## src/rtl/uart_tx.sv

```systemverilog
// UART transmitter: start bit, DATA_WIDTH bits LSB first, optional parity, one stop bit.
// Bit timing comes from a clk-domain cycle counter; ready/valid handshake, done pulses at frame end.
module uart_tx #(
  parameter int CLK_FREQ   = 50000000,
  parameter int BAUDRATE   = 9600,
  parameter int DATA_WIDTH = 8,
  parameter int PARITY     = 0
) (
  input  logic                  clk,
  input  logic                  reset_n,
  input  logic [DATA_WIDTH-1:0] send_data,
  input  logic                  valid,
  output logic                  ready,
  output logic                  line,
  output logic                  done
);

  localparam int BIT_CYCLES = CLK_FREQ / BAUDRATE;
  localparam int CW = (BIT_CYCLES > 2) ? $clog2(BIT_CYCLES) : 1;
  localparam logic [CW-1:0] CNT_LAST = CW'(BIT_CYCLES - 1);
  localparam logic [3:0]    BIT_LAST = 4'(DATA_WIDTH - 1);

  typedef enum logic [2:0] {
    ST_IDLE,
    ST_START,
    ST_DATA,
    ST_PARITY,
    ST_STOP
  } state_t;

  state_t                state_q, state_d;
  logic [CW-1:0]         cnt_q, cnt_d;
  logic [3:0]            bit_q, bit_d;
  logic [DATA_WIDTH-1:0] shift_q, shift_d;
  logic                  par_q, par_d;
  logic                  line_q, line_d;
  logic                  ready_q, ready_d;
  logic                  done_q, done_d;
  logic                  bit_end;

  assign bit_end = (cnt_q == CNT_LAST);

  // line_d is the level for the next cycle, so line changes on the same edge as the state.
  always_comb begin
    state_d = state_q;
    cnt_d   = cnt_q;
    bit_d   = bit_q;
    shift_d = shift_q;
    par_d   = par_q;
    line_d  = line_q;
    ready_d = ready_q;
    done_d  = 1'b0;

    if (state_q != ST_IDLE) begin
      cnt_d = bit_end ? '0 : cnt_q + 1'b1;
    end

    case (state_q)
      ST_IDLE: begin
        line_d  = 1'b1;
        ready_d = 1'b1;
        if (valid && ready_q) begin
          shift_d = send_data;
          par_d   = (^send_data) ^ (PARITY == 2);
          state_d = ST_START;
          cnt_d   = '0;
          bit_d   = '0;
          line_d  = 1'b0;
          ready_d = 1'b0;
        end
      end
      ST_START: begin
        if (bit_end) begin
          state_d = ST_DATA;
          line_d  = shift_q[0];
        end
      end
      ST_DATA: begin
        if (bit_end) begin
          if (bit_q == BIT_LAST) begin
            if (PARITY != 0) begin
              state_d = ST_PARITY;
              line_d  = par_q;
            end else begin
              state_d = ST_STOP;
              line_d  = 1'b1;
            end
          end else begin
            bit_d   = bit_q + 4'd1;
            shift_d = shift_q >> 1;
            line_d  = shift_d[0];
          end
        end
      end
      ST_PARITY: begin
        if (bit_end) begin
          state_d = ST_STOP;
          line_d  = 1'b1;
        end
      end
      ST_STOP: begin
        if (bit_end) begin
          state_d = ST_IDLE;
          line_d  = 1'b1;
          ready_d = 1'b1;
          done_d  = 1'b1;
        end
      end
      default: begin
        state_d = ST_IDLE;
        line_d  = 1'b1;
        ready_d = 1'b1;
      end
    endcase
  end

  always_ff @(posedge clk or negedge reset_n) begin
    if (!reset_n) begin
      state_q <= ST_IDLE;
      cnt_q   <= '0;
      bit_q   <= '0;
      shift_q <= '0;
      par_q   <= 1'b0;
      line_q  <= 1'b1;
      ready_q <= 1'b1;
      done_q  <= 1'b0;
    end else begin
      state_q <= state_d;
      cnt_q   <= cnt_d;
      bit_q   <= bit_d;
      shift_q <= shift_d;
      par_q   <= par_d;
      line_q  <= line_d;
      ready_q <= ready_d;
      done_q  <= done_d;
    end
  end

  assign ready = ready_q;
  assign line  = line_q;
  assign done  = done_q;

endmodule

```

## config.mk

```make
export PLATFORM = asap7
export DESIGN_NAME = uart_tx
export DESIGN_NICKNAME = d
export VERILOG_FILES = /design/src/rtl/uart_tx.sv
export SDC_FILE = /design/constraint.sdc
export NUM_CORES = 1
export LEC_CHECK = 0
export ABC_CLOCK_PERIOD_IN_PS = 600
export BUFFER_PORTS_ARGS = -buffer_cell BUFx2_ASAP7_75t_R
export CORE_UTILIZATION = 60
export CORNER = TC
export CTS_CLUSTER_SIZE = 10
export DETAILED_ROUTE_END_ITERATION = 6
export GPL_ROUTABILITY_DRIVEN = 0
export PLACE_DENSITY = 0.89
export SLEW_MARGIN = 0
export SYNTH_ARGS = -nofsm -noshare
export SYNTH_HDL_FRONTEND = slang
export SYNTH_SLANG_ARGS = --single-unit
```

## constraint.sdc

```tcl
# times in ps, capacitances in fF
create_clock -name clk -period 600 [get_ports clk]
set_input_delay 90 -clock clk [delete_from_list [all_inputs] [get_ports clk]]
set_output_delay 90 -clock clk [all_outputs]
set_load 2 [all_outputs]
```

==> impl_results.md, run 1 <==
* Clock sink total at 31
* Layout fillers at 219
* # resized after CTS at 0
* Register area share after synthesis at 43.0%
* Max Root-Sink Buffers at 2
* Root Buffer: BUFx2
* CTS tree: done
* Mapped Area at 27.3 sq um
* First-pass GRT wire length at 787 microns
* Setup WS post-layout at 196 ps
* CP Capture Type: flop
* Unique cell type count in the Yosys netlist at 30
* Outcome: finished, final reports clean
* R2R Setup Slk at 196 ps
* Vias in the first global route at 1799
* Final wirelength at about 470 microns
* Total chip power at 0.226 mW
* Worst Reg-to-Reg Cells at 5
* CP peak stage delay at ~110 ps
* CTS H-tree lvls at 2
* Worst clock skew at 5.31 ps
* DP Area at 30.0 sq um
* WP data arrival at 436 ps
* DR iter-0 viols at just under 90
* CTS buffer count at 5
* Die Y at 8.75 microns
* Required time worst endpoint at 632 ps
* Die ar. at 76.6 sq um
* FMAX at 2.48 GHz
* Critical path, cell by cell: INVx1, OR3x1, AO21x1, NAND3x1, OA22x2
* Critical path class: reg -> reg
* Final Util at ~71%
* Hold Fails Final Rpt at 0
* Maximum vdd drop at around 1700 uV
* WHS Path Cells at 1
* DR pass1 iterations at 5
* Cts hold-fix bufs at 0
* Hold/Removal Path Class: reg -> reg
* Post-Route Setup TNS at 0 ps
* Worst path buffer plus inverter count at 1
* Pwr Density at ~7300 mW/mm^2
* GRT Total Usage at 7.97%
* PortBufs at 13
* Yosys top cell area share at 43.0%
* Vias at just under 2000
* RSZ-0062 raised after global routing: no
* Worst-margin pin slew at 132 ps
* Yosys warnings at 1
* Levels on crit path at 5
* Top post-synthesis cells by area: DFFASRHQNx1 (43%), AO21x1 (8.0%), AND4x1 (6.7%)
* Worst-Skew Late Latency at 51 ps
* Largest area contributor in the netlist: DFFASRHQNx1
* Max_cap viols at 0
* Mapped Avg Cell Area at between 0.1 and 0.15 sq um
* Top delay family on crit path: simple AND/OR/NAND/NOR gates
* Wire per inst at 1.63 microns
* Worst setup SP type: flop
* # setup viols final at 0
* Tmin final at 404 ps
* Die X at just under 9 microns
* Leak pwr at slightly below 20 nW
* Fin nets at 247
* Period utilization at 67.3%
* Critical Path Slowest Stage Cell: DFFASRHQNx1
* Post-synthesis cell count at 197
* Register bit total from synthesis at 31
* Core ar. at 43.4 sq um
* Placed insts at 277
* Remaining DRCs at 0
* # diodes at 0
* Fin area at 30.8 sq um
* Crit-path max FO at 15
* Rows at 24
* ANT nets after route at 0
* Initial core utilization at 63.0%
* IO Pins at 14
* Vias per cell at 6.93
* Dpl hpwl at roughly 350 microns
* Reg clk slew, reported paths at 27 ps
* Area delta synth->final at 12.8%
* Final Non-Filler Cells at around 290
* Postcts setup bufs at 0
* Fraction of layout cells with a size suffix above 1 at 18.6%
* Post-placement setup slack at between 200 and 250 ps
* Slew HR at between 50% and 60%
* Final Max Tran Viols at 0
* Final hold slack at around 57 ps
* Grt ovf at 0
* Largest net degree at the start of global routing at 32
## worst reg2reg max path, delay by kind of cell (launching register included)
family	cells	stage delay, ps
AO/OA/AOI/OAI	2	104
buffers and inverters	1	35
flip-flops	1	109
AND/OR/NAND/NOR	2	140
## registers in the layout (all words and copies together), names as in the netlist
register / flops
ready: 1
state_q: 3
cnt_q: 13
line: 1
bit_q: 4
done: 1
shift_q: 8
## synthesized netlist by cell type
master	count
DFFASRHQNx1	31
AO21x1	25
INVx1	23
AND4x1	18
AOI21x1	12
OAI21x1	12
OA21x2	11
OR3x1	8
BUFx2	7
NAND2x1	6
AND3x1	5
NOR2x1	5
OR5x1	4
AO32x1	3
NAND3x1	3
OR2x2	3
AND2x2	2
AND5x1	2
BUFx3	2
OA211x2	2
OR4x1	2
OR4x2	2
XNOR2x2	2
AO22x1	1
BUFx4f	1
BUFx6f	1
NOR3x1	1
OA22x2	1
OAI22x1	1
TIEHIx1	1
## cells by family after synthesis
family	Yosys count	synth area share, %
other cells	1	0.160
buf+inv	34	7.15
flops	31	43.0
xor+xnor	2	1.17
compound gates	68	26.0
simple gates	61	22.5
## cell usage in the layout (no fill, tap or decap), types with 3 or more instances in the layout
cell,Yosys,routed
NOR2x1,5,5
NAND2x1,6,6
OR2x2,3,3
AND3x1,5,5
INVx1,23,23
TIEHIx1,1,31
DFFASRHQNx1,31,31
NAND3x1,3,3
OR5x1,4,4
AOI21x1,12,12
OAI21x1,12,12
AO32x1,3,3
AND4x1,18,18
OA21x2,11,11
AO21x1,25,25
OR3x1,8,8
BUFx2,7,19
## cell type report
| class | instances | area, sq um | share of cell area [%] |
|---|---|---|---|
| Tie cell | 31 | 1.36 | 4.40 |
| Sequential cell | 31 | 11.8 | 38.1 |
| Timing Repair Buffer | 13 | 0.948 | 3.07 |
| Inverter | 23 | 1.01 | 3.26 |
| Tap cell | 48 | 1.40 | 4.54 |
| Clock buffer | 8 | 0.787 | 2.55 |
| Multi-Input combinational cell | 131 | 13.6 | 44.1 |
## worst paths after layout
check	start	to
worst min-delay path	shift_q[0]	shift_q[0]
min in group asynchronous	reset_n	cnt_q[2]
worst max-delay path	state_q[2]	bit_q[2]
max in group asynchronous	reset_n	line
worst max register to register	state_q[2]	bit_q[2]
worst min register to register	shift_q[0]	shift_q[0]
## power breakdown
group / switching [mW] / internal (mW)
Clock: 0.0198 / 0.0212
Sequential: 0.0176 / 0.0677
Combinational: 0.0581 / 0.0414
Total: 0.0954 / 0.130
## layer usage
metal / track usage, % / vias up / wire length, microns
M4: 2.73 / 17 / 58
M7: 0 / - / 0
M3: 15.3 / 131 / 228
M6: 0 / 0 / 0
M1: - / 760 / -
M2: 18.2 / 1066 / 161
M5: 2.81 / 0 / 16
Power figures use the tool's default switching activity.
==> run 2: changes to the inputs <==
--- a/config.mk
+++ b/config.mk
@@ -5,7 +5,7 @@
 export SDC_FILE = /design/constraint.sdc
 export NUM_CORES = 1
 export LEC_CHECK = 0
-export ABC_CLOCK_PERIOD_IN_PS = 600
+export ABC_CLOCK_PERIOD_IN_PS = 420
 export BUFFER_PORTS_ARGS = -buffer_cell BUFx2_ASAP7_75t_R
 export CORE_UTILIZATION = 60
 export CORNER = TC
==> constraint.sdc (replaced) <==
# times in ps, capacitances in fF
create_clock -name clk -period 420 [get_ports clk]
set_input_delay 63 -clock clk [delete_from_list [all_inputs] [get_ports clk]]
set_output_delay 63 -clock clk [all_outputs]
set_load 2 [all_outputs]
==> impl_results.md, run 2 (synthesized netlist as in run 1, its figures left out) <==
* Outcome: finished, final reports clean
* Max Root-Sink Buffers at 2 (unchanged)
* Fraction of layout cells with a size suffix above 1 at 20.2% (+1.7 points)
* # setup viols final at 0 (unchanged)
* DP Area at 30.5 sq um (+1.5%)
* CTS tree: done
* # resized after CTS at 0 (unchanged)
* Fin area at 31.3 sq um (+1.4%)
* Die Y at 8.75 microns (unchanged)
* Max FFs per register at 13 (unchanged)
* Root Buffer: BUFx2
* Postcts setup bufs at 0 (unchanged)
* M3 usage at 14.6% (-0.75 points)
* Vias at 2039 (+3.3%)
* Hold/Removal Path Class: in -> async
* GRT Total Usage at 7.94% (-0.038 points)
* Core ar. at 43.4 sq um (unchanged)
* Critical path, cell by cell: AND2x2, AND5x1, AO21x1, NAND3x1, OA22x2
* Worst-margin pin slew at 135 ps (+3.11 ps)
* WP data arrival at 383 ps (-53 ps)
* Grt ovf at 0 (unchanged)
* Critical Path Slowest Stage Cell: DFFASRHQNx1
* Reg clk slew, reported paths at 27 ps (about the same)
* Dpl hpwl at 346 microns (-1.7%)
* # diodes at 0 (unchanged)
* Post-Route Setup TNS at 0 ps (unchanged)
* Hold Fails Final Rpt at 0 (unchanged)
* Fin nets at 252 (+2.0%)
* PortBufs at 13 (unchanged)
* Worst-Skew Late Latency at 51 ps (about the same)
* FMAX at 2.86 GHz (+16%)
* CP Capture Type: flop
* Vias per cell at 7.03 (+1.5%)
* DR iter-0 viols at 45 (-49%)
* RSZ-0062 raised after global routing: no
* IO Pins at 14 (unchanged)
* Area delta synth->final at 14.4%
* Placed insts at 282 (+1.8%)
* Tmin final at 349 ps (-54.4 ps)
* Biggest register: cnt_q
* Slew HR at 57.8% (-0.97 points)
* First-pass GRT wire length at 780 microns (-0.89%)
* Rows at 24 (unchanged)
* Critical path class: reg -> reg
* ANT nets after route at 0 (unchanged)
* M4 Track Usage GR at 3.32% (+0.59 points)
* Top Registers: cnt_q: 13 flops, shift_q: 8 flops, bit_q: 4 flops
* Final Util at 72.1% (+1.0 points)
* Cts hold-fix bufs at 0 (unchanged)
* Period utilization at 83.2% (+16 points)
* CTS buffer count at 5 (unchanged)
* Clock sink total at 31 (unchanged)
* Wire per inst at 1.65 microns (+1.0%)
* Vias in the first global route at 1806 (+0.39%)
* DR pass1 iterations at 4 (-1)
* Largest net degree at the start of global routing at 32 (unchanged)
* Final wirelength at 478 microns (+2.8%)
* CP peak stage delay at 91 ps (-17 ps)
* Max_cap viols at 0 (unchanged)
* Die ar. at 76.6 sq um (unchanged)
* Commonest cells after routing, fill and taps aside: DFFASRHQNx1 (31), TIEHIx1 (31), AO21x1 (25)
* Final Non-Filler Cells at 290 (+1.8%)
* Maximum vdd drop at 2680 uV (+54%)
* Die X at 8.75 microns (unchanged)
* M2 usage at 18.6% (+0.34 points)
* Worst setup SP type: flop
* Leak pwr at 20.7 nW (+3.9%)
* Initial core utilization at 63.0% (unchanged)
* Remaining DRCs at 0 (unchanged)
* Top delay family on crit path: simple AND/OR/NAND/NOR gates
* Pwr Density at 10500 mW/mm^2 (+44%)
* Required time worst endpoint at 454 ps (-178 ps)
* Final Max Tran Viols at 0 (unchanged)
* Worst clock skew at 4.27 ps (-1.05 ps)
* CTS H-tree lvls at 2 (unchanged)
* Worst path buffer plus inverter count at 0 (-1)
* Crit-path max FO at 12 (-3)
* Top Usage Layer GRT: M2
-- run 2: routing by layer --
metal | up-vias | routed length [microns]
M3 | 153 | 235
M5 | 0 | 17
M2 | 1095 | 165
M4 | 21 | 59
M7 | - | 0
M6 | 0 | 0
M1 | 770 | -
-- run 2: metrics by stage --
stage,power (mW),worst slack [ps],hold slack (ps)
2_1_floorplan,0.255,115,36.3
3_3_place_gp,0.269,86.8,56.8
3_5_place_dp,0.272,79.7,58.1
4_1_cts,0.329,73.9,31.9
5_1_grt,0.341,61.3,29.2
6_report,0.330,70.6,31.1
-- run 2: worst paths after layout --
path / start / endpoint / slack (ps) / cells past startpoint
worst max register to register: cnt_q[3] / bit_q[2] / 71 / 5
max in group asynchronous: reset_n / line / 323 / 1
worst min-delay path: reset_n / cnt_q[1] / 31 / 1
worst max-delay path: cnt_q[3] / bit_q[2] / 71 / 5
worst min register to register: shift_q[2] / shift_q[2] / 57 / 1
min in group clk: valid / state_q[0] / 39 / 2
-- run 2: final cells by class --
class | instances | area (sq um)
timing repair buffer | 18 | 1.39
multi-input combinational | 131 | 13.6
inverter | 23 | 1.01
clock buffer | 8 | 0.787
tap | 48 | 1.40
fill | 240 | 12.1
sequential | 31 | 11.8
tie | 31 | 1.36
-- run 2: power breakdown --
part	internal [mW]	switching, mW	leakage [nW]
clock	0.0302	0.0281	0.887
sequential	0.0968	0.0200	4.90
combinational	0.0641	0.0905	14.9
total	0.191	0.139	20.7
==> run 3: changes to the inputs <==
--- a/config.mk
+++ b/config.mk
@@ -5,7 +5,8 @@
 export SDC_FILE = /design/constraint.sdc
 export NUM_CORES = 1
 export LEC_CHECK = 0
-export ABC_CLOCK_PERIOD_IN_PS = 420
+export ABC_AREA = 1
+export ABC_CLOCK_PERIOD_IN_PS = 365
 export BUFFER_PORTS_ARGS = -buffer_cell BUFx2_ASAP7_75t_R
 export CORE_UTILIZATION = 60
 export CORNER = TC
==> constraint.sdc (replaced) <==
# times in ps, capacitances in fF
create_clock -name clk -period 365 [get_ports clk]
set_input_delay 54.75 -clock clk [delete_from_list [all_inputs] [get_ports clk]]
set_output_delay 54.75 -clock clk [all_outputs]
set_load 2 [all_outputs]
==> impl_results.md, run 3 <==
* M2 usage at 16.6% (-2.0 points)
* Vias per cell at 6.25 (-11%)
* CTS tree: done
* Biggest register: cnt_q
* Max FFs per register at 13 (unchanged)
* Top post-synthesis cells by area: DFFASRHQNx1 (41%), NAND2x1 (9.1%), OAI21x1 (8.9%)
* DP Area at 32.2 sq um (+5.7%)
* Postcts setup bufs at 0 (unchanged)
* Pwr Density at 15800 mW/mm^2 (+49%)
* Die ar. at 80.1 sq um (+4.6%)
* Critical path, cell by cell: NAND2x2, NOR2x2, INVx5, AOI21x1, NOR2x2, NAND2x2, BUFx3, OAI21x1
* Fin nets at 271 (+7.5%)
* Cell with the most instances after synthesis: DFFASRHQNx1
* Worst Reg-to-Reg Cells at 8 (+3)
* Clock sink total at 31 (unchanged)
* Worst-margin pin slew at 138 ps (+2.45 ps)
* CTS buffer count at 5 (unchanged)
* # diodes at 0 (unchanged)
* # setup viols final at 0 (unchanged)
* Crit-path max FO at 10 (-2)
* Final Util at 70.8% (-1.3 points)
* Ys async rst share at 100% (unchanged)
* Die Y at 8.95 microns (+2.3%)
* M3 usage at 14.3% (-0.27 points)
* DR pass1 iterations at 4 (unchanged)
* Cts hold-fix bufs at 0 (unchanged)
* Setup WS post-layout at 38.6 ps (-32.0 ps)
* Main synth FF type: DFFASRHQNx1
* Initial core utilization at 62.1% (-0.88 points)
* Rows at 25 (+4.2%)
* Remaining DRCs at 0 (unchanged)
* Placed insts at 303 (+7.4%)
* Post-Route Setup TNS at 0 ps (unchanged)
* Top Usage Layer GRT: M2
* Outcome: finished, final reports clean
* CTS H-tree lvls at 2 (unchanged)
* Vias in the first global route at 1730 (-4.2%)
* Layout fillers at 243 (+1.3%)
* Top Registers: cnt_q: 13 flops, shift_q: 8 flops, bit_q: 4 flops
* Hold/Removal Path Class: in -> async
* Area delta synth->final at 14.0%
* Root Buffer: BUFx2
* Wire per inst at 1.41 microns (-15%)
* Post-placement setup slack at 44.0 ps (-35.7 ps)
* Fin area at 33.0 sq um (+5.6%)
* Maximum vdd drop at 3650 uV (+36%)
* # resized after CTS at 0 (unchanged)
* Critical path class: reg -> reg
* Grt ovf at 0 (unchanged)
* FF-to-FF Start: state_q[2]
* First-pass GRT wire length at 739 microns (-5.3%)
* Largest net degree at the start of global routing at 32 (unchanged)
* Tmin final at 326 ps (-23.0 ps)
* Core ar. at 46.7 sq um (+7.5%)
* Yosys warnings at 1 (unchanged)
* Commonest cells after routing, fill and taps aside: DFFASRHQNx1 (31), TIEHIx1 (31), NAND2x1 (30)
* Leak pwr at 21.4 nW (+3.8%)
* Worst setup SP type: flop
* Post-synth top cells: DFFASRHQNx1 (31), NAND2x1 (30), INVx1 (23)
* Max_cap viols at 0 (unchanged)
* Post-synthesis cell count at 213 (+8.1%)
* M3 WL at 216 microns (-8.1%)
* Reg clk slew, reported paths at 31 ps (+4 ps)
* Vias at 1943 (-4.7%)
* DR iter-0 viols at 29 (-36%)
* Register bit total from synthesis at 31 (unchanged)
* Die X at 8.95 microns (+2.3%)
* RSZ-0062 raised after global routing: no
* Final wirelength at 437 microns (-8.6%)
* Final hold slack at 19.2 ps (-11.8 ps)
* Worst clock skew at 5.40 ps (+1.14 ps)
* Critical Path Slowest Stage Cell: DFFASRHQNx1
* Unique cell type count in the Yosys netlist at 30 (unchanged)
* Mapped Area at 29.0 sq um (+6.0%)
* Mapped Avg Cell Area at 0.136 sq um (-1.9%)
* Final Non-Filler Cells at 311 (+7.2%)
* ANT nets after route at 0 (unchanged)
* M4 WL at 44 microns (-25%)
* CP Capture Type: flop
* Worst-Skew Late Latency at 53 ps (+2 ps)
* IO Pins at 14 (unchanged)
* Period utilization at 89.4% (+6.2 points)
* Fraction of layout cells with a size suffix above 1 at 21.1% (+0.82 points)
* Worst reg2reg path endpoint: shift_q[7]
* WL M2 at 162 microns (-1.8%)
* WP data arrival at 360 ps (-24 ps)
* Hold Fails Final Rpt at 0 (unchanged)
* Total chip power at 0.521 mW (+58%)
* Largest area contributor in the netlist: DFFASRHQNx1
* Yosys top cell area share at 40.5% (-2.4 points)
* Max Root-Sink Buffers at 2 (unchanged)
* FMAX at 3.06 GHz (+7.1%)
* Final Max Tran Viols at 0 (unchanged)
* M4 Track Usage GR at 2.47% (-0.86 points)
* Required time worst endpoint at 398 ps (-55 ps)
* CP peak stage delay at 96 ps (+4 ps)
* R2R Setup Slk at 39 ps (-32 ps)
* Slew HR at 57.0% (-0.76 points)
* PortBufs at 13 (unchanged)
* Dpl hpwl at 336 microns (-2.9%)
* Register area share after synthesis at 40.5% (-2.4 points)
* GRT Total Usage at 7.38% (-0.56 points)
-- run 3: kinds of logic after synthesis --
logic type | count (synthesis) | synth area share (%)
flops | 31 | 40.5
compound gates | 58 | 21.6
other cells | 1 | 0.151
simple gates | 85 | 28.6
xor+xnor | 3 | 1.66
buf+inv | 35 | 7.39
-- run 3: worst max-delay path, delay by kind of cell, from the launching register on --
family / cells / cell delay (ps)
buf+inv: 2 / 54
flops: 1 / 96
compound gates: 2 / 35
simple gates: 4 / 118
-- run 3: how the worst max path moves through the flow --
stage,start,endpoint,slack [ps],cells past startpoint
after floorplan,state_q[1],bit_q[3],78,9
after global placement,state_q[2],shift_q[5],50,8
after detailed placement,state_q[2],shift_q[7],44,8
after CTS,state_q[2],shift_q[7],40,8
after global routing,state_q[2],shift_q[7],28,8
final,state_q[2],shift_q[7],39,8
-- run 3: per-layer routing --
| layer | vias up | part of all wire [%] |
|---|---|---|
| M7 | - | 0 |
| M2 | 1050 | 37 |
| M5 | 0 | 3.0 |
| M6 | 0 | 0 |
| M1 | 761 | - |
| M3 | 114 | 49 |
| M4 | 18 | 10 |
-- run 3: final cells by class --
cell class	instances	area (sq um)	area share [%]
clock inverters	1	0.0729	0.221
multi-input cells	146	15.0	45.5
inverters	30	1.49	4.50
tie cells	31	1.36	4.10
flip-flops and latches	31	11.8	35.6
well taps	50	1.46	4.41
repair buffers	15	1.12	3.40
clock buffers	7	0.744	2.25
-- run 3: where the power goes --
part	total, mW	internal, mW	switching [mW]
Sequential	0.147	0.121	0.0260
Clock	0.0710	0.0355	0.0355
Combinational	0.302	0.107	0.196
Total	0.521	0.263	0.257
